The PDK used here is IHP SG13G2 with a modified .lib file: the timing, capacitance and power values were changed, while the .lef, .gds and wire RC files are unchanged. All results below are for the modified .lib, and differ from what the original PDK gives.

==> src/rtl/uart_rx_pkg.sv <==
// Shared constants for the UART receiver control core: state encoding,
// the smallest usable oversampling ratio and the default frame width.
package uart_rx_pkg;

   localparam int DEF_WIDTH = 8;
   localparam int PRESC_MIN = 8;

   localparam logic [2:0] IDLE   = 3'd0;
   localparam logic [2:0] START  = 3'd1;
   localparam logic [2:0] DATA   = 3'd2;
   localparam logic [2:0] PARITY = 3'd3;
   localparam logic [2:0] STOP   = 3'd4;
   localparam logic [2:0] DONE   = 3'd5;

endpackage

==> src/rtl/uart_rx_fsm_if.sv <==
// Bundle of configuration, checker and strobe signals between the UART
// receiver control core and its surroundings (sampler, checkers, pin side).
interface uart_rx_fsm_if #(
   parameter int PRESC_W = 6
);

   logic               rx_in;
   logic               par_en;
   logic [PRESC_W-1:0] prescale;
   logic               strt_glitch;
   logic               par_err;
   logic               stp_err;

   logic [PRESC_W-1:0] edge_cnt;
   logic               dat_samp_en;
   logic               deser_en;
   logic               strt_chk_en;
   logic               par_chk_en;
   logic               stp_chk_en;
   logic               data_valid;
   logic               par_error;
   logic               framing_error;

   // Surrounding logic: drives the line, configuration and checker results
   modport master (
      output rx_in, par_en, prescale, strt_glitch, par_err, stp_err,
      input  edge_cnt, dat_samp_en, deser_en, strt_chk_en, par_chk_en,
             stp_chk_en, data_valid, par_error, framing_error
   );

   // Control core: consumes checker results, issues enables and pulses
   modport slave (
      input  rx_in, par_en, prescale, strt_glitch, par_err, stp_err,
      output edge_cnt, dat_samp_en, deser_en, strt_chk_en, par_chk_en,
             stp_chk_en, data_valid, par_error, framing_error
   );

endinterface

==> src/rtl/uart_rx_fsm_edge_bit_counter.sv <==
// Oversampling edge counter and data-bit counter for the UART receiver.
// The edge counter runs 0..presc-1 while enabled and sits at 0 otherwise;
// the bit counter advances once per bit end while bit_en is high.
module edge_bit_counter
   import uart_rx_pkg::*;
#(
   parameter int WIDTH   = DEF_WIDTH,
   parameter int PRESC_W = 6
) (
   input  logic               clk,
   input  logic               rst,
   input  logic               cnt_en,
   input  logic               bit_en,
   input  logic               bit_clr,
   input  logic [PRESC_W-1:0] presc,
   output logic [PRESC_W-1:0] edge_cnt,
   output logic               bit_end,
   output logic               last_data_bit
);

   localparam int BIT_W = $clog2(WIDTH + 1);

   logic [PRESC_W-1:0] edge_cnt_q, edge_cnt_d;
   logic [BIT_W-1:0]   bit_cnt_q, bit_cnt_d;

   assign bit_end       = cnt_en && (edge_cnt_q == (presc - PRESC_W'(1)));
   assign last_data_bit = (bit_cnt_q == BIT_W'(WIDTH - 1));
   assign edge_cnt      = edge_cnt_q;

   // Next edge index: wrap at bit end, park at zero when the frame is idle
   always_comb begin
      edge_cnt_d = edge_cnt_q;
      if (!cnt_en) begin
         edge_cnt_d = '0;
      end else if (bit_end) begin
         edge_cnt_d = '0;
      end else begin
         edge_cnt_d = edge_cnt_q + PRESC_W'(1);
      end
   end

   // Next bit position: cleared outside the data phase, bumped per bit end
   always_comb begin
      bit_cnt_d = bit_cnt_q;
      if (bit_clr) begin
         bit_cnt_d = '0;
      end else if (bit_en && bit_end) begin
         bit_cnt_d = bit_cnt_q + BIT_W'(1);
      end
   end

   // Counter registers
   always_ff @(posedge clk or posedge rst) begin
      if (rst) begin
         edge_cnt_q <= '0;
         bit_cnt_q  <= '0;
      end else begin
         edge_cnt_q <= edge_cnt_d;
         bit_cnt_q  <= bit_cnt_d;
      end
   end

endmodule

==> src/rtl/uart_rx_fsm.sv <==
// Control FSM of the UART receiver: detects the start edge, sequences the
// sampler, deserializer and checkers, and reports each frame's outcome as
// registered one-cycle pulses.
module uart_rx_fsm
   import uart_rx_pkg::*;
#(
   parameter int WIDTH   = DEF_WIDTH,
   parameter int PRESC_W = 6
) (
   input logic          clk,
   input logic          rst,
   uart_rx_fsm_if.slave bus
);

   logic [2:0]         state_q, state_d;
   logic [PRESC_W-1:0] presc_q, presc_d;
   logic               par_en_q, par_en_d;
   logic               perr_q, perr_d;
   logic               ferr_q, ferr_d;
   logic               data_valid_q, data_valid_d;
   logic               par_error_q, par_error_d;
   logic               framing_error_q, framing_error_d;

   logic               start_now;
   logic               cnt_en;
   logic               bit_end;
   logic               last_data_bit;
   logic [PRESC_W-1:0] edge_cnt;

   logic               dat_samp_en;
   logic               deser_en;
   logic               strt_chk_en;
   logic               par_chk_en;
   logic               stp_chk_en;

   assign start_now = ((state_q == IDLE) || (state_q == DONE)) && !bus.rx_in;
   assign cnt_en    = dat_samp_en;

   edge_bit_counter #(
      .WIDTH   (WIDTH),
      .PRESC_W (PRESC_W)
   ) u_counter (
      .clk           (clk),
      .rst           (rst),
      .cnt_en        (cnt_en),
      .bit_en        (state_q == DATA),
      .bit_clr       (state_q != DATA),
      .presc         (presc_q),
      .edge_cnt      (edge_cnt),
      .bit_end       (bit_end),
      .last_data_bit (last_data_bit)
   );

   // Enables derived only from state and counters, never from rx_in
   always_comb begin
      dat_samp_en = (state_q == START) || (state_q == DATA) ||
                    (state_q == PARITY) || (state_q == STOP);
      strt_chk_en = (state_q == START)  && bit_end;
      deser_en    = (state_q == DATA)   && bit_end;
      par_chk_en  = (state_q == PARITY) && bit_end;
      stp_chk_en  = (state_q == STOP)   && bit_end;
   end

   // Frame configuration is frozen at each start so mid-frame changes are ignored
   always_comb begin
      presc_d  = presc_q;
      par_en_d = par_en_q;
      if (start_now) begin
         presc_d  = (bus.prescale < PRESC_W'(PRESC_MIN)) ? PRESC_W'(PRESC_MIN)
                                                         : bus.prescale;
         par_en_d = bus.par_en;
      end
   end

   // State sequencing through the frame
   always_comb begin
      state_d = state_q;
      case (state_q)
         IDLE: begin
            if (!bus.rx_in) state_d = START;
         end
         START: begin
            if (bit_end) state_d = bus.strt_glitch ? IDLE : DATA;
         end
         DATA: begin
            if (bit_end && last_data_bit) state_d = par_en_q ? PARITY : STOP;
         end
         PARITY: begin
            if (bit_end) state_d = STOP;
         end
         STOP: begin
            if (bit_end) state_d = DONE;
         end
         DONE: begin
            state_d = bus.rx_in ? IDLE : START;
         end
         default: begin
            state_d = IDLE;
         end
      endcase
   end

   // Sticky error flags collected during the frame, dropped once reported
   always_comb begin
      perr_d = perr_q;
      ferr_d = ferr_q;
      if (state_q == DONE) begin
         perr_d = 1'b0;
         ferr_d = 1'b0;
      end
      if (par_chk_en && bus.par_err) perr_d = 1'b1;
      if (stp_chk_en && bus.stp_err) ferr_d = 1'b1;
   end

   // Outcome pulses, issued in the cycle after DONE
   always_comb begin
      data_valid_d    = (state_q == DONE) && !perr_q && !ferr_q;
      par_error_d     = (state_q == DONE) && perr_q;
      framing_error_d = (state_q == DONE) && ferr_q;
   end

   // Control registers
   always_ff @(posedge clk or posedge rst) begin
      if (rst) begin
         state_q         <= IDLE;
         presc_q         <= '0;
         par_en_q        <= 1'b0;
         perr_q          <= 1'b0;
         ferr_q          <= 1'b0;
         data_valid_q    <= 1'b0;
         par_error_q     <= 1'b0;
         framing_error_q <= 1'b0;
      end else begin
         state_q         <= state_d;
         presc_q         <= presc_d;
         par_en_q        <= par_en_d;
         perr_q          <= perr_d;
         ferr_q          <= ferr_d;
         data_valid_q    <= data_valid_d;
         par_error_q     <= par_error_d;
         framing_error_q <= framing_error_d;
      end
   end

   assign bus.edge_cnt      = edge_cnt;
   assign bus.dat_samp_en   = dat_samp_en;
   assign bus.deser_en      = deser_en;
   assign bus.strt_chk_en   = strt_chk_en;
   assign bus.par_chk_en    = par_chk_en;
   assign bus.stp_chk_en    = stp_chk_en;
   assign bus.data_valid    = data_valid_q;
   assign bus.par_error     = par_error_q;
   assign bus.framing_error = framing_error_q;

endmodule

==> src/flat_wrapper.sv <==
// flat-port wrapper written by rule: the top's interface ports become plain ports
module uart_rx_fsm_flat import uart_rx_pkg::*;
#(
   parameter int WIDTH   = DEF_WIDTH,
   parameter int PRESC_W = 6
)
  (clk, rst, bus_rx_in, bus_par_en, bus_prescale, bus_strt_glitch, bus_par_err, bus_stp_err, bus_edge_cnt, bus_dat_samp_en, bus_deser_en, bus_strt_chk_en, bus_par_chk_en, bus_stp_chk_en, bus_data_valid, bus_par_error, bus_framing_error);
  uart_rx_fsm_if #(.PRESC_W(PRESC_W)) bus_i ();
  input logic clk;
  input logic rst;
  input wire logic [$bits(bus_i.rx_in)-1:0] bus_rx_in;
  input wire logic [$bits(bus_i.par_en)-1:0] bus_par_en;
  input wire logic [$bits(bus_i.prescale)-1:0] bus_prescale;
  input wire logic [$bits(bus_i.strt_glitch)-1:0] bus_strt_glitch;
  input wire logic [$bits(bus_i.par_err)-1:0] bus_par_err;
  input wire logic [$bits(bus_i.stp_err)-1:0] bus_stp_err;
  output wire logic [$bits(bus_i.edge_cnt)-1:0] bus_edge_cnt;
  output wire logic [$bits(bus_i.dat_samp_en)-1:0] bus_dat_samp_en;
  output wire logic [$bits(bus_i.deser_en)-1:0] bus_deser_en;
  output wire logic [$bits(bus_i.strt_chk_en)-1:0] bus_strt_chk_en;
  output wire logic [$bits(bus_i.par_chk_en)-1:0] bus_par_chk_en;
  output wire logic [$bits(bus_i.stp_chk_en)-1:0] bus_stp_chk_en;
  output wire logic [$bits(bus_i.data_valid)-1:0] bus_data_valid;
  output wire logic [$bits(bus_i.par_error)-1:0] bus_par_error;
  output wire logic [$bits(bus_i.framing_error)-1:0] bus_framing_error;
  assign bus_i.rx_in = bus_rx_in;
  assign bus_i.par_en = bus_par_en;
  assign bus_i.prescale = bus_prescale;
  assign bus_i.strt_glitch = bus_strt_glitch;
  assign bus_i.par_err = bus_par_err;
  assign bus_i.stp_err = bus_stp_err;
  assign bus_edge_cnt = bus_i.edge_cnt;
  assign bus_dat_samp_en = bus_i.dat_samp_en;
  assign bus_deser_en = bus_i.deser_en;
  assign bus_strt_chk_en = bus_i.strt_chk_en;
  assign bus_par_chk_en = bus_i.par_chk_en;
  assign bus_stp_chk_en = bus_i.stp_chk_en;
  assign bus_data_valid = bus_i.data_valid;
  assign bus_par_error = bus_i.par_error;
  assign bus_framing_error = bus_i.framing_error;
  uart_rx_fsm #(.WIDTH(WIDTH), .PRESC_W(PRESC_W)) u_core (.clk(clk), .rst(rst), .bus(bus_i));
endmodule
==> config.mk <==
export PLATFORM = ihp-sg13g2
export DESIGN_NAME = uart_rx_fsm_flat
export DESIGN_NICKNAME = d
export VERILOG_FILES = /design/src/rtl/uart_rx_pkg.sv /design/src/rtl/uart_rx_fsm_if.sv /design/src/rtl/uart_rx_fsm_edge_bit_counter.sv /design/src/rtl/uart_rx_fsm.sv /design/src/flat_wrapper.sv
export SDC_FILE = /design/constraint.sdc
export NUM_CORES = 1
export LEC_CHECK = 0
export BUFFER_PORTS_ARGS = -buffer_cell sg13g2_buf_2
export CAP_MARGIN = 20
export CORE_UTILIZATION = 40
export DETAILED_ROUTE_END_ITERATION = 7
export GPL_TIMING_DRIVEN = 1
export HOLD_SLACK_MARGIN = 0.03
export LIB_FILES = /design/modified/sg13g2_stdcell_typ_1p20V_25C.lib
export PLACE_DENSITY = 0.58
export SLEW_MARGIN = 0
export SYNTH_ARGS = -nofsm -noshare
export SYNTH_HDL_FRONTEND = slang
export SYNTH_SLANG_ARGS = --single-unit
==> constraint.sdc <==
create_clock -name clk -period 1.9 [get_ports clk]
set_clock_uncertainty 0.15 [all_clocks]
set_input_delay 0.38 -clock clk [delete_from_list [all_inputs] [get_ports clk]]
set_output_delay 0.38 -clock clk [all_outputs]
set_load 0.005 [all_outputs]
==> ihp-sg13g2_excerpts/config.mk <==
# Excerpt of ihp-sg13g2/config.mk
# The design's config.mk overrides what is set with ?=.
export DONT_USE_CELLS += \
sg13g2_lgcp_1 \
sg13g2_sighold \
sg13g2_slgcp_1 \
sg13g2_dfrbp_2
export MIN_ROUTING_LAYER    ?= Metal2
export MAX_ROUTING_LAYER    ?= Metal5
==> ihp-sg13g2_excerpts/tech.lef <==
# Excerpt of ihp-sg13g2/lef/sg13g2_tech.lef
LAYER Metal2
  TYPE ROUTING ;
  DIRECTION VERTICAL ;
  PITCH 0.48 ;
  WIDTH 0.20 ;
END Metal2
LAYER Metal3
  TYPE ROUTING ;
  DIRECTION HORIZONTAL ;
  PITCH 0.42 ;
  WIDTH 0.20 ;
END Metal3
LAYER Metal4
  TYPE ROUTING ;
  DIRECTION VERTICAL ;
  PITCH 0.48 ;
  WIDTH 0.20 ;
END Metal4
LAYER Metal5
  TYPE ROUTING ;
  DIRECTION HORIZONTAL ;
  PITCH 0.42 ;
  WIDTH 0.20 ;
END Metal5
# Excerpt of ihp-sg13g2/lef/sg13g2_stdcell.lef
SITE CoreSite
  CLASS CORE ;
  SIZE 0.48 BY 3.78 ;
END CoreSite
==> ihp-sg13g2_excerpts/setRC.tcl <==
# Excerpt of ihp-sg13g2/setRC.tcl
# kohm/um and pF/um, for estimates until the routed wires are extracted.
set_layer_rc -layer Metal2 -resistance 2.53519E-03 -capacitance 1.69121E-04
set_layer_rc -layer Metal3 -resistance 1.54329E-03 -capacitance 1.82832E-04
set_layer_rc -layer Metal4 -resistance 6.31424E-04 -capacitance 1.66454E-04
set_layer_rc -layer Metal5 -resistance 6.84051E-04 -capacitance 8.57431E-05
set_wire_rc -signal -resistance 2.07259E-03 -capacitance 1.73072E-04
set_wire_rc -clock -resistance 2.48603E-03 -capacitance 1.44812E-04
==> ihp-sg13g2_excerpts/modified/cells.lib <==
/* modified .lib (not the original values) */
/* An excerpt, not the whole library; the values are the modified ones that the flow read. It holds,
   for a selection of cell families, the type with the most instances after synthesis of the first
   run. It also covers part of the worst setup path after layout of the first run. Some of that
   path's arcs have their delay table, with only the index points near the path's slews and loads.
   Where several tables fit an arc's edges, the slowest sets its delay; tables that set no delay on
   this path are left out. The other tables are samples, cut to their first index points. Everything
   else is left out. */
/* /design/modified/sg13g2_stdcell_typ_1p20V_25C.lib (modified) */
library (sg13g2_stdcell_typ_1p20V_25C) {
  delay_model : table_lookup;
  capacitive_load_unit (1,pf);
  leakage_power_unit : "1pW";
  time_unit : "1ns";
  voltage_unit : "1V";
  nom_voltage : 1.2;
  power_lut_template (POWER_7x7ds1) {
    variable_1 : input_transition_time;
    variable_2 : total_output_net_capacitance;
  }
  lu_table_template (TIMING_DELAY_7x7ds1) {
    variable_1 : input_net_transition;
    variable_2 : total_output_net_capacitance;
  }
  power_lut_template (passive_POWER_7x1ds1) {
    variable_1 : input_transition_time;
  }
  cell (sg13g2_a21oi_1) {
    area : 9.072;
    cell_leakage_power : 82.4234;
    pin (Y) {
      direction : "output";
      function : "!((A1*A2)+B1)";
      max_capacitance : 0.3;
    }
    pin (A1) {
      direction : "input";
      capacitance : 0.00325503;
      rise_capacitance : 0.00322479;
      fall_capacitance : 0.00328527;
    }
    pin (A2) {
      direction : "input";
      capacitance : 0.00329345;
      rise_capacitance : 0.00334349;
      fall_capacitance : 0.00324341;
    }
    pin (B1) {
      direction : "input";
      capacitance : 0.00310855;
      rise_capacitance : 0.0031847;
      fall_capacitance : 0.00303241;
    }
  }
  cell (sg13g2_a221oi_1) {
    area : 14.5152;
    pin (Y) {
      direction : "output";
      function : "!((A1*A2)+(B1*B2)+C1)";
      max_capacitance : 0.3;
      timing () {
        related_pin : "C1";
        timing_sense : negative_unate;
        timing_type : combinational;
        when : "(!A1 * !A2 * B1 * !B2)";
        cell_fall (TIMING_DELAY_7x7ds1) {
          index_1 ("0.0966, 0.174, 0.3294");
          index_2 ("0.001, 0.0234");
          values ( \
            "0.0452216, 0.110918", \
            "0.0574138, 0.142512", \
            "0.0733819, 0.190084" \
          );
        }
      }
    }
    pin (A1) {
      direction : "input";
      capacitance : 0.00320387;
      rise_capacitance : 0.00317655;
      fall_capacitance : 0.0032312;
    }
    pin (A2) {
      direction : "input";
      capacitance : 0.00324267;
      rise_capacitance : 0.00329482;
      fall_capacitance : 0.00319053;
    }
    pin (B1) {
      direction : "input";
      capacitance : 0.00315849;
      rise_capacitance : 0.00314951;
      fall_capacitance : 0.00316748;
    }
    pin (B2) {
      direction : "input";
      capacitance : 0.00326224;
      rise_capacitance : 0.00333207;
      fall_capacitance : 0.00319242;
    }
    pin (C1) {
      direction : "input";
      capacitance : 0.00308437;
      rise_capacitance : 0.00316804;
      fall_capacitance : 0.0030007;
    }
  }
  cell (sg13g2_and2_1) {
    area : 9.072;
    cell_leakage_power : 77.0616;
    pin (X) {
      direction : "output";
      function : "(A*B)";
      max_capacitance : 0.3;
      timing () {
        related_pin : "A";
        timing_sense : positive_unate;
        timing_type : combinational;
        cell_rise (TIMING_DELAY_7x7ds1) {
          index_1 ("0.0186, 0.0966");
          index_2 ("0.001, 0.0234, 0.039");
          values ( \
            "0.0775681, 0.158046, 0.209178", \
            "0.11523, 0.196847, 0.24789" \
          );
        }
      }
    }
    pin (A) {
      direction : "input";
      capacitance : 0.0020849;
      rise_capacitance : 0.00208638;
      fall_capacitance : 0.00208341;
    }
    pin (B) {
      direction : "input";
      capacitance : 0.00207962;
      rise_capacitance : 0.00212339;
      fall_capacitance : 0.00203585;
    }
  }
  cell (sg13g2_buf_1) {
    area : 7.2576;
    cell_leakage_power : 87.1504;
    pin (X) {
      direction : "output";
      function : "A";
      max_capacitance : 0.3;
    }
    pin (A) {
      direction : "input";
      capacitance : 0.00237656;
      rise_capacitance : 0.00240737;
      fall_capacitance : 0.00234575;
    }
  }
  cell (sg13g2_buf_2) {
    area : 9.072;
    pin (X) {
      direction : "output";
      function : "A";
      max_capacitance : 0.6;
      timing () {
        related_pin : "A";
        timing_sense : positive_unate;
        timing_type : combinational;
        cell_rise (TIMING_DELAY_7x7ds1) {
          index_1 ("0.0186, 0.0966");
          index_2 ("0.001, 0.0468");
          values ( \
            "0.044294, 0.0996996", \
            "0.0738716, 0.130131" \
          );
        }
      }
    }
    pin (A) {
      direction : "input";
      capacitance : 0.00275022;
      rise_capacitance : 0.00279615;
      fall_capacitance : 0.0027043;
    }
  }
  cell (sg13g2_dfrbpq_1) {
    area : 48.9888;
    cell_leakage_power : 367.572;
    pin (Q) {
      direction : "output";
      function : "IQ";
      max_capacitance : 0.3;
    }
    pin (CLK) {
      direction : "input";
      capacitance : 0.00282507;
      rise_capacitance : 0.00302874;
      fall_capacitance : 0.00258746;
      internal_power () {
        rise_power (passive_POWER_7x1ds1) {
          index_1 ("0.0186, 0.0966");
          values ( \
            "0.00718042, 0.00692933" \
          );
        }
      }
    }
    pin (D) {
      direction : "input";
      capacitance : 0.00144801;
      rise_capacitance : 0.00143772;
      fall_capacitance : 0.00145831;
    }
    pin (RESET_B) {
      direction : "input";
      capacitance : 0.00518839;
      rise_capacitance : 0.00519852;
      fall_capacitance : 0.00517995;
    }
    ff (IQ,IQN) {
      clear : "RESET_B'";
      clocked_on : "CLK";
      next_state : "D";
    }
  }
  cell (sg13g2_dfrbpq_2) {
    area : 50.8032;
    pin (Q) {
      direction : "output";
      function : "IQ";
      max_capacitance : 0.6;
      timing () {
        related_pin : "CLK";
        timing_sense : non_unate;
        timing_type : rising_edge;
        cell_fall (TIMING_DELAY_7x7ds1) {
          index_1 ("0.0186, 0.0966");
          index_2 ("0.001, 0.0468, 0.078");
          values ( \
            "0.158456, 0.217711, 0.251017", \
            "0.194154, 0.25334, 0.286682" \
          );
        }
      }
    }
    pin (CLK) {
      direction : "input";
      capacitance : 0.00283464;
      rise_capacitance : 0.00303865;
      fall_capacitance : 0.00259662;
    }
    pin (D) {
      direction : "input";
      capacitance : 0.00145175;
      rise_capacitance : 0.0014416;
      fall_capacitance : 0.0014619;
    }
    pin (RESET_B) {
      direction : "input";
      capacitance : 0.00523333;
      rise_capacitance : 0.0052439;
      fall_capacitance : 0.00522453;
    }
    ff (IQ,IQN) {
      clear : "RESET_B'";
      clocked_on : "CLK";
      next_state : "D";
    }
  }
  cell (sg13g2_inv_1) {
    area : 5.4432;
    cell_leakage_power : 49.7725;
    pin (Y) {
      direction : "output";
      function : "!(A)";
      max_capacitance : 0.3;
      timing () {
        related_pin : "A";
        timing_sense : negative_unate;
        timing_type : combinational;
        cell_rise (TIMING_DELAY_7x7ds1) {
          index_1 ("0.0186, 0.0966");
          index_2 ("0.001, 0.0234");
          values ( \
            "0.0189195, 0.0781051", \
            "0.0366467, 0.117189" \
          );
        }
      }
    }
    pin (A) {
      direction : "input";
      capacitance : 0.0029248;
      rise_capacitance : 0.00297758;
      fall_capacitance : 0.00287202;
    }
  }
  cell (sg13g2_mux2_1) {
    area : 18.144;
    cell_leakage_power : 113.316;
    pin (X) {
      direction : "output";
      function : "(!S*A0)+(S*A1)";
      max_capacitance : 0.3;
      timing () {
        related_pin : "A0";
        timing_sense : positive_unate;
        timing_type : combinational;
        cell_rise (TIMING_DELAY_7x7ds1) {
          index_1 ("0.0186, 0.0966, 0.174");
          index_2 ("0.001, 0.0234, 0.039");
          values ( \
            "0.0645429, 0.122237, 0.158501", \
            "0.0935559, 0.151521, 0.187865", \
            "0.113299, 0.171994, 0.208454" \
          );
        }
      }
    }
    pin (A0) {
      direction : "input";
      capacitance : 0.00194638;
      rise_capacitance : 0.00197611;
      fall_capacitance : 0.00191666;
    }
    pin (A1) {
      direction : "input";
      capacitance : 0.00201923;
      rise_capacitance : 0.00204883;
      fall_capacitance : 0.00198962;
    }
    pin (S) {
      direction : "input";
      capacitance : 0.00353522;
      rise_capacitance : 0.00356761;
      fall_capacitance : 0.00350282;
    }
  }
  cell (sg13g2_nand2_1) {
    area : 7.2576;
    cell_leakage_power : 63.3716;
    pin (Y) {
      direction : "output";
      function : "!(A*B)";
      max_capacitance : 0.3;
      timing () {
        related_pin : "A";
        timing_sense : negative_unate;
        timing_type : combinational;
        cell_rise (TIMING_DELAY_7x7ds1) {
          index_1 ("0.0186, 0.0966, 0.174");
          index_2 ("0.001, 0.0234, 0.039");
          values ( \
            "0.0181744, 0.0694882, 0.104077", \
            "0.0349645, 0.10361, 0.139433", \
            "0.0433434, 0.130646, 0.170747" \
          );
        }
      }
    }
    pin (A) {
      direction : "input";
      capacitance : 0.00308795;
      rise_capacitance : 0.00313257;
      fall_capacitance : 0.00304332;
    }
    pin (B) {
      direction : "input";
      capacitance : 0.00318659;
      rise_capacitance : 0.00331275;
      fall_capacitance : 0.00306041;
    }
  }
  cell (sg13g2_nor2_1) {
    area : 7.2576;
    cell_leakage_power : 65.5096;
    pin (Y) {
      direction : "output";
      function : "!(A+B)";
      max_capacitance : 0.3;
      internal_power () {
        related_pin : "B";
        rise_power (POWER_7x7ds1) {
          index_1 ("0.0186, 0.0966, 0.174");
          index_2 ("0.001, 0.0234");
          values ( \
            "0.00255497, 0.00303285", \
            "0.00245955, 0.00274313", \
            "0.0026358, 0.00271783" \
          );
        }
      }
    }
    pin (A) {
      direction : "input";
      capacitance : 0.00304068;
      rise_capacitance : 0.00301218;
      fall_capacitance : 0.00306918;
    }
    pin (B) {
      direction : "input";
      capacitance : 0.00291906;
      rise_capacitance : 0.00299277;
      fall_capacitance : 0.00284534;
    }
  }
  cell (sg13g2_nor3_2) {
    area : 16.3296;
    pin (Y) {
      direction : "output";
      function : "!(A+B+C)";
      max_capacitance : 0.6;
      timing () {
        related_pin : "C";
        timing_sense : negative_unate;
        timing_type : combinational;
        cell_rise (TIMING_DELAY_7x7ds1) {
          index_1 ("0.0186, 0.0966, 0.174");
          index_2 ("0.001, 0.0468, 0.078");
          values ( \
            "0.0537056, 0.29409, 0.45328", \
            "0.0806518, 0.328093, 0.488115", \
            "0.0971977, 0.3636, 0.523556" \
          );
        }
      }
    }
    pin (A) {
      direction : "input";
      capacitance : 0.00575969;
      rise_capacitance : 0.00569391;
      fall_capacitance : 0.00582547;
    }
    pin (B) {
      direction : "input";
      capacitance : 0.0057518;
      rise_capacitance : 0.00575015;
      fall_capacitance : 0.00575344;
    }
    pin (C) {
      direction : "input";
      capacitance : 0.00557185;
      rise_capacitance : 0.00574315;
      fall_capacitance : 0.00540054;
    }
  }
  cell (sg13g2_nor4_2) {
    area : 21.7728;
    pin (Y) {
      direction : "output";
      function : "!(A+B+C+D)";
      max_capacitance : 0.6;
      timing () {
        related_pin : "C";
        timing_sense : negative_unate;
        timing_type : combinational;
        cell_rise (TIMING_DELAY_7x7ds1) {
          index_1 ("0.0186, 0.0966");
          index_2 ("0.001, 0.0468");
          values ( \
            "0.106128, 0.425147", \
            "0.133591, 0.45545" \
          );
        }
      }
    }
    pin (A) {
      direction : "input";
      capacitance : 0.00575888;
      rise_capacitance : 0.00569235;
      fall_capacitance : 0.0058254;
    }
    pin (B) {
      direction : "input";
      capacitance : 0.00571716;
      rise_capacitance : 0.00569981;
      fall_capacitance : 0.0057345;
    }
    pin (C) {
      direction : "input";
      capacitance : 0.00567206;
      rise_capacitance : 0.00570015;
      fall_capacitance : 0.00564397;
    }
    pin (D) {
      direction : "input";
      capacitance : 0.00553397;
      rise_capacitance : 0.00571868;
      fall_capacitance : 0.00534926;
    }
  }
  cell (sg13g2_o21ai_1) {
    area : 9.072;
    cell_leakage_power : 58.2544;
    pin (Y) {
      direction : "output";
      function : "!((A1+A2)*B1)";
      max_capacitance : 0.3;
      timing () {
        related_pin : "A1";
        timing_sense : negative_unate;
        timing_type : combinational;
        cell_rise (TIMING_DELAY_7x7ds1) {
          index_1 ("0.0186, 0.0966");
          index_2 ("0.001, 0.0234");
          values ( \
            "0.0935781, 0.313078", \
            "0.133488, 0.358445" \
          );
        }
      }
    }
    pin (A1) {
      direction : "input";
      capacitance : 0.00236009;
      rise_capacitance : 0.00242493;
      fall_capacitance : 0.00229524;
    }
    pin (A2) {
      direction : "input";
      capacitance : 0.00233842;
      rise_capacitance : 0.00246928;
      fall_capacitance : 0.00220756;
    }
    pin (B1) {
      direction : "input";
      capacitance : 0.00224674;
      rise_capacitance : 0.00230973;
      fall_capacitance : 0.00218375;
    }
  }
  cell (sg13g2_or3_2) {
    area : 14.5152;
    cell_leakage_power : 158.458;
    pin (X) {
      direction : "output";
      function : "(A+B+C)";
      max_capacitance : 0.6;
    }
    pin (A) {
      direction : "input";
      capacitance : 0.00183584;
      rise_capacitance : 0.00184173;
      fall_capacitance : 0.00182995;
    }
    pin (B) {
      direction : "input";
      capacitance : 0.00179029;
      rise_capacitance : 0.00181499;
      fall_capacitance : 0.00176559;
    }
    pin (C) {
      direction : "input";
      capacitance : 0.00170166;
      rise_capacitance : 0.00177145;
      fall_capacitance : 0.00163188;
    }
  }
  cell (sg13g2_or4_1) {
    area : 14.5152;
    pin (X) {
      direction : "output";
      function : "(A+B+C+D)";
      max_capacitance : 0.3;
      timing () {
        related_pin : "B";
        timing_sense : positive_unate;
        timing_type : combinational;
        cell_fall (TIMING_DELAY_7x7ds1) {
          index_1 ("0.0186, 0.0966");
          index_2 ("0.001, 0.0234");
          values ( \
            "0.273801, 0.40507", \
            "0.313855, 0.445361" \
          );
        }
      }
    }
    pin (A) {
      direction : "input";
      capacitance : 0.00183737;
      rise_capacitance : 0.00184672;
      fall_capacitance : 0.00182802;
    }
    pin (B) {
      direction : "input";
      capacitance : 0.00177298;
      rise_capacitance : 0.0017979;
      fall_capacitance : 0.00174806;
    }
    pin (C) {
      direction : "input";
      capacitance : 0.00174972;
      rise_capacitance : 0.00178591;
      fall_capacitance : 0.00171353;
    }
    pin (D) {
      direction : "input";
      capacitance : 0.00169143;
      rise_capacitance : 0.00176546;
      fall_capacitance : 0.00161739;
    }
  }
  cell (sg13g2_xnor2_1) {
    area : 14.5152;
    cell_leakage_power : 101.279;
    pin (Y) {
      direction : "output";
      function : "!(A^B)";
      max_capacitance : 0.3;
      timing () {
        related_pin : "A";
        timing_sense : non_unate;
        timing_type : combinational;
        cell_rise (TIMING_DELAY_7x7ds1) {
          index_1 ("0.0186, 0.0966");
          index_2 ("0.001, 0.0234, 0.039");
          values ( \
            "0.0620116, 0.212513, 0.315036", \
            "0.0934091, 0.249185, 0.352122" \
          );
        }
      }
      internal_power () {
        related_pin : "B";
        rise_power (POWER_7x7ds1) {
          index_1 ("0.0186, 0.0966, 0.174");
          index_2 ("0.001, 0.0234");
          values ( \
            "0.00723874, 0.00720866", \
            "0.0069319, 0.00707536", \
            "0.00693698, 0.00708804" \
          );
        }
      }
    }
    pin (A) {
      direction : "input";
      capacitance : 0.00427256;
      rise_capacitance : 0.00429778;
      fall_capacitance : 0.00424734;
    }
    pin (B) {
      direction : "input";
      capacitance : 0.00386712;
      rise_capacitance : 0.0038833;
      fall_capacitance : 0.00385093;
    }
  }
}
The following results are with the modified .lib, not the original.
# Word-level counts from Yosys, hierarchy flattened
# Index checks and enable logic that the tools add are counted.
[totals] reg_bits=25 output_inout_bits=14 wordCells=69
[classes] addsub=3 n_lt_le_gt_ge=1 n_eq_ne=13 mux=17 reduce_logical=25
[ops] op="$mux 3" count=6
[ops] op="$mux 6" count=3
[ops] op="$pmux 3 s6" count=1
[ops] op="$logic_and 1x1->1" count=13
[ops] op="$mux 4" count=2
[ops] op="$ne 2x1->1 const B" count=4
[ops] op="$add 6x1->6 const B" count=1
[ops] op="$eq 3x2->1 const B" count=2
[ops] op="$eq 3x3->1 const B" count=2
[ops] op="$eq 6x6->1" count=1
[ops] op="$lt 6x4->1 const B" count=1
[ops] op="$reduce_bool 2->1" count=3
[ops] op="$sub 6x1->6 const B" count=1
[ops] op="$reduce_and 5->1" count=1
[ops] op="$add 4x1->4 const B" count=1
[ops] op="$eq 4x3->1 const B" count=1
[ops] op="$logic_or 1x1->1" count=4
[ops] op="$mux 1" count=4
[ops] op="$eq 3x1->1 const B" count=1
[ops] op="$logic_not 1->1" count=3
[ops] op="$logic_not 3->1" count=1
[ops] op="$ne 3x2->1 const B" count=1
[ops] op="$mux 2" count=1
[ops] op="$ne 2x2->1 const B" count=1

# Depth between registers and ports, before layout
# Gate-level depths: netlist of the first run.
[logic_depth] word_depth=8 depth_mapped=7 depth_no_buf=5

# Hierarchy
# Synthesis of the first run repeated with hierarchy kept, for this count alone.
[hier_totals] cells_unflattened=144 area_unflattened_um2=2494.8
[modules_own_cells] mod="uart_rx_fsm" instances=1 cells_each=72 area_each_um2=1326.3 seq_area_each_um2=734.8
[modules_own_cells] mod="edge_bit_counter" instances=1 cells_each=72 area_each_um2=1168.5 seq_area_each_um2=489.9

# Least setup slack after synthesis of the first run
# Ideal clock, no wire load.
[synth_timing] path_kind="register to output" from="reg u_core.presc_q[0]" to="out bus_par_chk_en" arrival_ns=1.195 slack_ns=0.175 path_stages_with_launch=7 path_cell_list="dfrbpq_1 -> or4_1 -> nor4_2 -> a221oi_1 -> buf_4 -> or3_2 -> nor3_1"
[synth_via] elab_chain_len=4
[synth_rtl] item="from (decl)" line_no="uart_rx_fsm.sv:16" rtl="logic [PRESC_W-1:0] presc_q, presc_d;"
[synth_rtl] item="from (signal assigned)" line_no="uart_rx_fsm.sv:135" rtl="presc_q <= presc_d;"
[synth_rtl] item="$sub 6x1->6" line_no="uart_rx_fsm_edge_bit_counter.sv:26" rtl="assign bit_end = cnt_en && (edge_cnt_q == (presc - PRESC_W'(1)));"
[synth_rtl] item="$eq 6x6->1" line_no="uart_rx_fsm_edge_bit_counter.sv:26"
[synth_rtl] item="$logic_and 1x1->1" line_no="uart_rx_fsm_edge_bit_counter.sv:26"
[synth_rtl] item="$logic_and 1x1->1" line_no="uart_rx_fsm.sv:60" rtl="par_chk_en = (state_q == PARITY) && bit_end;"
[synth_rtl] item="to (decl)" line_no="flat_wrapper.sv:21" rtl="output wire logic [$bits(bus_i.par_chk_en)-1:0] bus_par_chk_en;"
# Every way passes these cells.

# Worst setup path after layout of the first run
[layout_timing] from="reg u_core.presc_q[1]" to="out bus_strt_chk_en"
[layout_via] elab_chain_len=4
[layout_rtl] item="$sub 6x1->6" line_no="uart_rx_fsm_edge_bit_counter.sv:26"
[layout_rtl] item="$eq 6x6->1" line_no="uart_rx_fsm_edge_bit_counter.sv:26"
[layout_rtl] item="$logic_and 1x1->1" line_no="uart_rx_fsm_edge_bit_counter.sv:26"
[layout_rtl] item="$logic_and 1x1->1" line_no="uart_rx_fsm.sv:58" rtl="strt_chk_en = (state_q == START) && bit_end;"
[layout_rtl] item="to (decl)" line_no="flat_wrapper.sv:20" rtl="output wire logic [$bits(bus_i.strt_chk_en)-1:0] bus_strt_chk_en;"
# Every way passes these cells.

# The excerpt's cells in the synthesized netlist of the first run
[synth_cell_usage] lib_cell="dfrbpq_1" count=25 total_area_um2=1224.7
[synth_cell_usage] lib_cell="nor2_1" count=23 total_area_um2=166.9
[synth_cell_usage] lib_cell="xnor2_1" count=11 total_area_um2=159.7
[synth_cell_usage] lib_cell="o21ai_1" count=11 total_area_um2=99.8
[synth_cell_usage] lib_cell="nand2_1" count=11 total_area_um2=79.8
[synth_cell_usage] lib_cell="inv_1" count=10 total_area_um2=54.4
[synth_cell_usage] lib_cell="mux2_1" count=8 total_area_um2=145.2
[synth_cell_usage] lib_cell="and2_1" count=5 total_area_um2=45.4
[synth_cell_usage] lib_cell="a21oi_1" count=4 total_area_um2=36.3
[synth_cell_usage] lib_cell="buf_1" count=4 total_area_um2=29.0
[synth_cell_usage] lib_cell="a221oi_1" count=3 total_area_um2=43.5
[synth_cell_usage] lib_cell="or3_2" count=3 total_area_um2=43.5
[synth_cell_usage] lib_cell="or4_1" count=2 total_area_um2=29.0
[synth_cell_usage] lib_cell="nor4_2" count=1 total_area_um2=21.8
[synth_cell_usage] lib_cell="other types (14)" count=35 total_area_um2=361.0
[synth_cell_usage] lib_cell="total" count=156 total_area_um2=2540.1

# Slew, load and delay along the final worst setup path of the first run
# With extracted wires. A load is pins plus wire; the timer also models wire resistance, so a delay can differ from the table's value at that load.
[layout_path_start] path_kind="register to output" launch_clk_at_ns=0.1520
[layout_arcs] lib_cell="dfrbpq_2" pins="CLK to Q" edges="rise to fall" input_wire_delay_ns=0.0000 input_slew_ns=0.0387 fanout=4 load_cap_pF=0.0186 cell_delay_ns=0.1904 out_arrival_ns=0.3423
[layout_arcs] lib_cell="or4_1" pins="B to X" edges="fall to fall" input_wire_delay_ns=0.0002 input_slew_ns=0.0392 fanout=1 load_cap_pF=0.0075 cell_delay_ns=0.3227 out_arrival_ns=0.6652
[layout_arcs] lib_cell="nor4_2" pins="C to Y" edges="fall to rise" input_wire_delay_ns=0.0001 input_slew_ns=0.0824 fanout=1 load_cap_pF=0.0042 cell_delay_ns=0.1510 out_arrival_ns=0.8163
[layout_arcs] lib_cell="a221oi_1" pins="C1 to Y" edges="rise to fall" input_wire_delay_ns=0.0000 input_slew_ns=0.1239 fanout=3 load_cap_pF=0.0088 cell_delay_ns=0.0747 out_arrival_ns=0.8910
[layout_arcs] lib_cell="or3_2" pins="B to X" edges="fall to fall" input_wire_delay_ns=0.0001 input_slew_ns=0.0907 fanout=3 load_cap_pF=0.0184 cell_delay_ns=0.3374 out_arrival_ns=1.2284
[layout_arcs] lib_cell="nor3_2" pins="C to Y" edges="fall to rise" input_wire_delay_ns=0.0003 input_slew_ns=0.0955 fanout=1 load_cap_pF=0.0037 cell_delay_ns=0.0951 out_arrival_ns=1.3238
[layout_arcs] lib_cell="buf_2" pins="A to X" edges="rise to rise" input_wire_delay_ns=0.0000 input_slew_ns=0.0832 fanout=1 load_cap_pF=0.0068 cell_delay_ns=0.0759 out_arrival_ns=1.3998
[layout_path_end] arrival_ns=1.3998 t_required_ns=1.3700 slack_ns=-0.0298

The following results are with the modified .lib, not the original.
==> impl_metrics.ini, run 1 <==
[run_status]
run_status = finished, violations left
violated_checks = setup timing

[setup_path]
critPathTopFamily = simple AND/OR/NAND/NOR gates
timing.critical_path.fanout_max = 4
critical_path_endpoint_category = primary output
worst-endpoint-arrival_ps = 1400
worst-setup-path-type = flip-flop to primary output
r2r_cells = 7
critical_path.n_buffers_inverters = 1
slowest_delay_ps = 340
worst_path_required_time_ps = 1370
critPathLaunchType = flip-flop
crit_chain = or4_1, nor4_2, a221oi_1, or3_2, nor3_2, buf_2
worst-path-stages = 6
reg2reg_slack_ps = 290
critical-path-slowest-cell = or3_2

[finish]
multiInputGateArea_um2 = 1240
post_route_cells_drive_above_1_share_pct = 25.6
ant_diodes = 0
seq_area_um2 = 1230
post-route-util_pct = 49.7
stdcell_area_um2 = 2970
area.growth.synth_to_final_pct = 17.1
filler_cell_count_in_the_final_layout = 364
fin_nets = 211
finalNonFillerCells = 199

[route]
metal2_length_um = 2340
route.metal4.wl_um = 63
post_drt_wl_per_cell_um = 21.3
metal3_wirelength_um = 1840
drt_pre_antenna_iters = 4
detail_route.drc_violations = 0
first_iter_violations = 59
detail-route-antenna-nets = 0
viasPerCell = 5.76
maxUsedRoutingLayer = Metal4
detailroute.via_count = 1147
wl_um = 4240

[die]
die_area_um2 = 13200
die-width_um = 115
std_cell_rows = 20
floorplan.io_pins = 27
fp.dieH_um = 115
starting_density_of_the_core_pct = 42.4
core_region_area_um2 = 5990
tapCellCount = 0

[logic_synthesis]
yosys-top-cells-area = dfrbpq_1, nor2_1, xnor2_1
synth.largest_area_cell = dfrbpq_1
post-synth-top-count-cell = dfrbpq_1
ys.warnings.count = 1
synth.cells.most_frequent = dfrbpq_1, nor2_1, nand2_1, o21ai_1, xnor2_1
synth_cells = 156
mappedNetlistNets = 169
post_synth.cell_area_avg_um2 = 16.3
yosys_register_bits = 25
synth_top_area_share_pct = 48.2
summed_instance_area_of_the_synthesized_netlist_um2 = 2540
synth.distinct_cells = 28
yosys_most_used_dff = dfrbpq_1
yosysSeqAreaShare_pct = 48.2

[hold_path]
timing.hold.worst_path_depth = 1
worst_hold_path_type = flip-flop to flip-flop

[timing]
tightest_slew_ps = 204
setup_total_negative_slack_ps = -59.2
maxClockFrequency_ghz = 0.518
min_period_over_period_pct = 102
setup_viol = 2
timing_hold_violations_final = 0
hold_ws_ps = 110
number_of_max_slew_violations_in_the_final_report = 0
max-slew-margin-rel_pct = 91.9
drv_fanout = 0
post-route-min-period_ps = 1930
worst_slack_ps = -29.8
rsz0062_at_grt = true

[clock_tree]
num_cts_buffers = 5
tritoncts = done
post_cts_hold_buffer_count = 0
htreeDepth = 2
cts-root-to-sink-buffers = 2
clk_root_buf = buf_4
cts.sinks = 25
clkTransAtPathRegs_ps = 40
worstSkewPairLatency_ps = 150

[place]
place.port_buffers = 26
placedInstanceArea_um2 = 2780
final_gp_congestion = 0.472
detailedPlacementHpwl_um = 3350
placement.setup.worst_slack_ps = 52.2
placed_cells = 185

[pwr]
static-leakage-power_nw = 178
fin_total_pwr_mw = 1.53
p_per_area_nw_per_um2 = 516
peakVddDrop_uv = 3870

[global_route]
globalRouteOverflowTotal = 0
antenna_violations_before_repair = 0
grt_pass1_wl_um = 7050
grt_use_total_pct = 4.84
pin_count_of_the_biggest_net_entering_global_routing = 9
via_count_of_the_first_global_routing_pass = 1176

[job]
max_cap_viol_count = 0
==> final cells by class <==
cell class                      instances  area share (%)
Clock buffer                            5            2.44
Timing Repair Buffer                   41            12.0
Sequential cell                        25            41.5
Multi-Input combinational cell        115            41.7
Clock inverter                          3           0.549
Inverter                               10            1.83
==> state kept, by name (all words and copies together) (netlist names) <==
register	flops
u_core.bus.data_valid	1
u_core.state_q	3
u_core.bus.framing_error	1
u_core.perr_q	1
u_core.u_counter.bit_cnt_q	4
u_core.presc_q	6
u_core.par_en_q	1
u_core.ferr_q	1
u_core.bus.par_error	1
u_core.u_counter.edge_cnt	6
==> logic make-up after synthesis <==
family,after synthesis,synth area share [%]
AND/OR/NAND/NOR,74,26.2
flip-flops,25,48.2
AO/OA/AOI/OAI,20,8.00
buffers and inverters,16,4.43
XOR/XNOR,13,7.43
multiplexers,8,5.71
==> metal layers <==
metal	vias up	track usage, %
Metal1	634	-
Metal2	495	12.2
Metal3	18	7.71
Metal4	0	0
Metal5	-	0
==> power by group <==
part,switching [mW],internal (mW)
registers,0.0988,0.590
clock network,0.113,0.113
logic,0.297,0.321
==> final timing paths <==
| path | from | end |
|---|---|---|
| hold / removal | u_core.ferr_q | u_core.bus.data_valid |
| setup / recovery | u_core.presc_q[1] | bus_strt_chk_en |
| min in group asynchronous | rst | u_core.u_counter.edge_cnt[0] |
| hold reg to reg | u_core.ferr_q | u_core.bus.data_valid |
| max in group asynchronous | rst | u_core.u_counter.bit_cnt_q[3] |
| setup reg to reg | u_core.presc_q[1] | u_core.perr_q |
==> timing repair <==
| item | in CTS | in global routing |
|---|---|---|
| gates resized for setup | 11 | 5 |
| pin swaps | 6 | 3 |
| setup endpoints to repair | 4 | 4 |
| setup buffers | 3 | 3 |
==> placed cells by master (no fill, tap or decap), drive strengths merged, types with 3 or more instances in the layout <==
master / Yosys / routed
nor2: 23 / 23
xnor2: 11 / 11
nand2b: 3 / 3
dfrbpq: 25 / 25
and2: 5 / 5
nor4: 3 / 3
nor3: 8 / 8
mux2: 8 / 8
inv: 10 / 13
o21ai: 11 / 11
nor2b: 7 / 7
buf: 6 / 46
a21oi: 4 / 4
or3: 4 / 4
or2: 4 / 4
a221oi: 3 / 3
nand2: 11 / 11
No activity file was read; power rests on OpenSTA's default activity.
==> inputs of run 2 (changes only) <==
--- a/config.mk
+++ b/config.mk
@@ -5,6 +5,7 @@
 export SDC_FILE = /design/constraint.sdc
 export NUM_CORES = 1
 export LEC_CHECK = 0
+export ABC_AREA = 1
 export BUFFER_PORTS_ARGS = -buffer_cell sg13g2_buf_2
 export CAP_MARGIN = 20
 export CORE_UTILIZATION = 40
The following results are with the modified .lib, not the original.
==> run 2 against run 1 <==
Synthesized cell count grew 26%. Critical path type unchanged. Non-clock buffer count decreased by 11. Largest cell class is now sequential cells. Critical path depth up 6. Clock power grew 4%. First-iteration DRC count fell by 58%. Synthesized area rose by 3.2%. The run now ends clean.
==> impl_metrics.ini, run 2 <==
[die]
starting_density_of_the_core_pct = 41.0
die-width_um = 116
die_area_um2 = 13400
tapCellCount = 0
floorplan.io_pins = 27
core_region_area_um2 = 6400
std_cell_rows = 21
fp.dieH_um = 116

[finish]
mostFrequentLayoutCell = nand2_1
post_route_cells_drive_above_1_share_pct = 24.5
ant_diodes = 0
fin_nets = 245
area.growth.synth_to_final_pct = 13.2
most-common-layout-cells = nand2_1, inv_1, nand3_1

[setup_path]
slowest_delay_ps = 220
critical_path_endpoint_category = primary output
worst-path-stages = 12
critPathTopFamily = simple AND/OR/NAND/NOR gates
crit_chain = inv_4, nand3_1, nand2_2, inv_2, a21oi_2, nand2_2, nor2_2, nand2_2, inv_4, nand2_2, inv_2, buf_2
reg2reg_slack_ps = 700
start_point_of_the_critical_path = u_core.state_q[0]
crit_path_frequent_cell = nand2_2
worst-setup-path-type = flip-flop to primary output
cp-endpoint = bus_par_chk_en
worst-endpoint-arrival_ps = 1080
worst_path_required_time_ps = 1370
critPathLaunchType = flip-flop
rr_endpoint = u_core.state_q[0]
timing.critical_path.fanout_max = 6
r2r_cells = 12
critical-path-slowest-cell = dfrbpq_1
timing.rr.start = u_core.state_q[0]
critical_path.n_buffers_inverters = 5

[route]
first_iter_violations = 25
detail-route-antenna-nets = 0
detail_route.drc_violations = 0
drt_pre_antenna_iters = 4
detailroute.via_count = 1222
viasPerCell = 5.24
wl_um = 4260
post_drt_wl_per_cell_um = 18.3

[timing]
maxClockFrequency_ghz = 0.622
drv_fanout = 0
setup_total_negative_slack_ps = 0
max-slew-margin-rel_pct = 89.9
timing_hold_violations_final = 0
setup_viol = 0
tightest_slew_ps = 254
rsz0062_at_grt = false
number_of_max_slew_violations_in_the_final_report = 0
worst_slack_ps = 292
min_period_over_period_pct = 84.7
post-route-min-period_ps = 1610
hold_ws_ps = 120

[logic_synthesis]
yosys_most_used_dff = dfrbpq_1
yosys-top-cells-area = dfrbpq_1, nand2_1, nand3_1
yosysSeqAreaShare_pct = 46.7
synth.cells.most_frequent = nand2_1, inv_1, nand3_1
mappedNetlistNets = 209
post_synth.cell_area_avg_um2 = 13.4
synth.distinct_cells = 21
ys.warnings.count = 1
synth_cells = 196
summed_instance_area_of_the_synthesized_netlist_um2 = 2620
synth_top_area_share_pct = 46.7
synth.largest_area_cell = dfrbpq_1
yosys_register_bits = 25
post-synth-top-count-cell = nand2_1

[job]
max_cap_viol_count = 0

[place]
final_gp_congestion = 0.511
placement.setup.worst_slack_ps = 452
place.port_buffers = 26
detailedPlacementHpwl_um = 3410

[global_route]
grt_pass1_wl_um = 7050
globalRouteOverflowTotal = 0
via_count_of_the_first_global_routing_pass = 1277
pin_count_of_the_biggest_net_entering_global_routing = 9
antenna_violations_before_repair = 0
grt_use_total_pct = 4.65

[hold_path]
worst_hold_path_type = flip-flop to flip-flop

[clock_tree]
cts-root-to-sink-buffers = 2
worstSkewPairLatency_ps = 150
cts.sinks = 25
clk_root_buf = buf_4
post_cts_hold_buffer_count = 0
cts-resized-gates = 0
tritoncts = done
num_cts_buffers = 5
htreeDepth = 2
post-cts-setup-buffers = 0
clkTransAtPathRegs_ps = 40

[pwr]
static-leakage-power_nw = 199
peakVddDrop_uv = 8070
p_per_area_nw_per_um2 = 490

[run_status]
run_status = completed
run 2: kinds of logic after synthesis:
group                     synth area share [%]
AOI/OAI and AO/OA                         5.05
muxes                                    0.692
and+or+nand+nor                           34.4
buffers and inverters                     11.5
xor gates and xnor gates                  1.66
DFF                                       46.7
run 2: through the flow:
stage	cells	utilization, %	power [mW]	area [um^2]
2_1_floorplan	196	-	1.08	2620
3_3_place_gp	225	45.0	1.23	2880
3_5_place_dp	225	45.0	1.23	2880
4_1_cts	233	46.4	1.47	2970
5_1_grt	233	46.4	1.58	2970
6_report	233	46.4	1.45	2970
run 2: routing by layer:
metal | wire, um | part of all wire (%) | track usage, % | vias up
Metal1 | - | - | - | 700
Metal4 | 42 | 0.99 | 0 | 0
Metal5 | 0 | 0 | 0 | -
Metal3 | 2150 | 50 | 8.28 | 10
Metal2 | 2070 | 48 | 10.6 | 512
run 2: how the worst min path moves through the flow:
stage | from | depth (start not counted) | endpoint | slack [ps]
6_report | u_core.perr_q | 2 | u_core.bus.par_error | 120
5_1_grt | u_core.perr_q | 2 | u_core.bus.par_error | 140
4_1_cts | u_core.perr_q | 2 | u_core.bus.par_error | 120
3_5_place_dp | u_core.ferr_q | 2 | u_core.bus.framing_error | 110
3_3_place_gp | u_core.ferr_q | 2 | u_core.bus.framing_error | 110
2_1_floorplan | u_core.ferr_q | 2 | u_core.bus.framing_error | 90
run 2: power by group:
group | internal, mW | switching [mW]
combinational | 0.208 | 0.337
sequential | 0.594 | 0.0784
clock | 0.113 | 0.123
run 2: cell type report:
class	count	area, um^2
Clock buffer	5	72.6
Clock inverter	3	16.3
Fill cell	419	3430
Inverter	44	294
Multi-Input combinational cell	126	1100
Sequential cell	25	1220
Timing Repair Buffer	30	265
run 2: worst register-to-register path, delay by kind of cell (launching register included):
| kind | cells | stage delay (ps) |
|---|---|---|
| AOI/OAI and AO/OA | 1 | 60 |
| buffers and inverters | 2 | 80 |
| DFF | 1 | 220 |
| and+or+nand+nor | 9 | 590 |
==> inputs of run 3 (changes only) <==
--- a/config.mk
+++ b/config.mk
@@ -5,7 +5,7 @@
 export SDC_FILE = /design/constraint.sdc
 export NUM_CORES = 1
 export LEC_CHECK = 0
-export ABC_AREA = 1
+export ABC_AREA = 0
 export BUFFER_PORTS_ARGS = -buffer_cell sg13g2_buf_2
 export CAP_MARGIN = 20
 export CORE_UTILIZATION = 40
@@ -13,7 +13,7 @@
 export GPL_TIMING_DRIVEN = 1
 export HOLD_SLACK_MARGIN = 0.03
 export LIB_FILES = /design/modified/sg13g2_stdcell_typ_1p20V_25C.lib
-export PLACE_DENSITY = 0.58
+export PLACE_DENSITY = 0.6
 export SLEW_MARGIN = 0
 export SYNTH_ARGS = -nofsm -noshare
 export SYNTH_HDL_FRONTEND = slang
==> constraint.sdc (replaced) <==
create_clock -name clk -period 1.47 [get_ports clk]
set_clock_uncertainty 0.15 [all_clocks]
set_input_delay 0.294 -clock clk [delete_from_list [all_inputs] [get_ports clk]]
set_output_delay 0.294 -clock clk [all_outputs]
set_load 0.005 [all_outputs]
The following results are with the modified .lib, not the original.
==> run 3 against run 2 <==
The flow now finishes with violations (setup timing). Flip-flop and latch count did not move. Via count fell by 0.16%. Hold slack got worse by 15 ps. Highest routed layer unchanged. Register-to-register slack got worse by 780 ps. Clock-buffer cell count did not move. Routed wire length rose by 12%. Worst setup slack got worse by 650 ps. Combinational power rose by 94%.
==> impl_metrics.ini, run 3 (same netlist as run 1, synthesis figures left out) <==
[setup_path]
timing.critical_path.fanout_max = 3
worst-endpoint-arrival_ps = 1390
critical_path_endpoint_category = primary output
worst_path_required_time_ps = 1030
worst-setup-path-type = flip-flop to primary output
critPathLaunchType = flip-flop

[finish]
fin_nets = 239
most-common-layout-cells = buf_1, buf_2, dfrbpq_1
area.growth.synth_to_final_pct = 26.4
ant_diodes = 0
post-route-util_pct = 53.6
mostFrequentLayoutCell = buf_1
post_route_cells_drive_above_1_share_pct = 23.3
finalNonFillerCells = 227
filler_cell_count_in_the_final_layout = 347

[clock_tree]
clk_root_buf = buf_4
cts-root-to-sink-buffers = 2
num_cts_buffers = 5
clkTransAtPathRegs_ps = 40
cts.sinks = 25
tritoncts = done
worstSkewPairLatency_ps = 150
htreeDepth = 2

[route]
wl_um = 4760
detail_route.drc_violations = 0
detailroute.via_count = 1220
drt_pre_antenna_iters = 4
first_iter_violations = 120
post_drt_wl_per_cell_um = 21.0
viasPerCell = 5.37
detail-route-antenna-nets = 0

[pwr]
share_seq_of_total_power_pct = 38.4
static-leakage-power_nw = 166
power_switching_share_pct = 33.5
p_sw_uw = 735
p_per_area_nw_per_um2 = 684
internal_power_mw = 1.46
peakVddDrop_uv = 3630
comb_power_share_pct = 48.2
p_clk_share_pct = 13.4

[timing]
drv_fanout = 0
setup_total_negative_slack_ps = -1510
max-slew-margin-rel_pct = 91.6
timing_hold_violations_final = 0
tightest_slew_ps = 210
setup_viol = 11
maxClockFrequency_ghz = 0.547
worst_slack_ps = -359
min_period_over_period_pct = 124
rsz0062_at_grt = true
post-route-min-period_ps = 1830
number_of_max_slew_violations_in_the_final_report = 0

[global_route]
grt_pass1_wl_um = 7860
antenna_violations_before_repair = 0
via_count_of_the_first_global_routing_pass = 1288
pin_count_of_the_biggest_net_entering_global_routing = 9
globalRouteOverflowTotal = 0
grt_use_total_pct = 5.46

[place]
place.port_buffers = 26
detailedPlacementHpwl_um = 3750
placed_cells = 212
final_gp_congestion = 0.507

[run_status]
run_status = finished, violations left
violated_checks = setup timing

[die]
floorplan.io_pins = 27
core_region_area_um2 = 5990
fp.dieH_um = 115
starting_density_of_the_core_pct = 42.4
tapCellCount = 0
die-width_um = 115
std_cell_rows = 20
die_area_um2 = 13200

[job]
max_cap_viol_count = 0

[hold_path]
worst_hold_path_type = flip-flop to flip-flop
run 3: cell types whose count changed in the layout (fill, tap and decap cells not counted), moves of 6 or more:
cell / before / now
nand2_1: 59 / 11
buf_1: 4 / 37
nand3_1: 27 / 2
inv_1: 33 / 13
nor2_1: 2 / 21
nand2_2: 10 / 0
xnor2_1: 2 / 11
inv_4: 8 / 0
mux2_1: 1 / 8
inv_2: 6 / 0
nor2b_1: 1 / 7
run 3: area by class of cell:
| type | count | area, um^2 | share of cell area [%] |
|---|---|---|---|
| clock inverter | 3 | 16.3 | 0.508 |
| inverter | 10 | 54.4 | 1.69 |
| timing repair buffer | 69 | 579 | 18.0 |
| sequential | 25 | 1230 | 38.3 |
| multi-input combinational | 115 | 1260 | 39.2 |
| clock buffer | 5 | 72.6 | 2.26 |
run 3: repair_timing:
action                                  in CTS  in global routing
gates cloned                                 0                  0
hold buffers                                 0                  0
setup buffers                                7                  3
pin swaps                                   12                 10
gates resized for setup                      5                  7
endpoints found under the setup margin      18                 19
run 3: worst max-delay path, stage by stage (launching register included):
cell and delay, ps:
dfrbpq_1 170, buf_2 70, xnor2_1 120, xnor2_1 130, or3_1 250, or3_2 320, nor3_2 100, buf_2 80
run 3: path summary, 6_finish.rpt:
check	from	endpoint	slack, ps	cells after the start
setup reg to reg	u_core.presc_q[3]	u_core.state_q[2]	-80	7
min in group asynchronous	rst	u_core.bus.framing_error	290	2
hold / removal	u_core.ferr_q	u_core.bus.data_valid	110	1
setup / recovery	u_core.presc_q[3]	bus_strt_chk_en	-360	7
hold reg to reg	u_core.ferr_q	u_core.bus.data_valid	110	1
max in group asynchronous	rst	u_core.u_counter.bit_cnt_q[0]	650	3
run 3: per-layer routing:
metal | wire length (um) | global-route usage (%) | vias up
Metal4 | 81 | 0 | 0
Metal5 | 0 | 0 | -
Metal1 | - | - | 685
Metal2 | 2590 | 14.6 | 525
Metal3 | 2090 | 8.05 | 10
run 3: metrics by stage:
| step | area (um^2) | total power, mW | setup slack, ps | hold WS [ps] |
|---|---|---|---|---|
| after floorplan | 2560 | 1.43 | -110 | 80.1 |
| after global placement | 3010 | 1.73 | -148 | 87.8 |
| after detailed placement | 3010 | 1.75 | -182 | 97.9 |
| after CTS | 3150 | 2.12 | -348 | 108 |
| after global routing | 3210 | 2.36 | -437 | 115 |
| final | 3210 | 2.20 | -359 | 106 |
run 3: power groups by stage:
stage,combinational [mW],clock [mW],sequential [mW]
3_5_place_dp,0.897,0,0.855
4_1_cts,0.966,0.308,0.843
3_3_place_gp,0.880,0,0.847
6_report,1.06,0.295,0.843
5_1_grt,1.17,0.333,0.861
2_1_floorplan,0.575,0,0.852
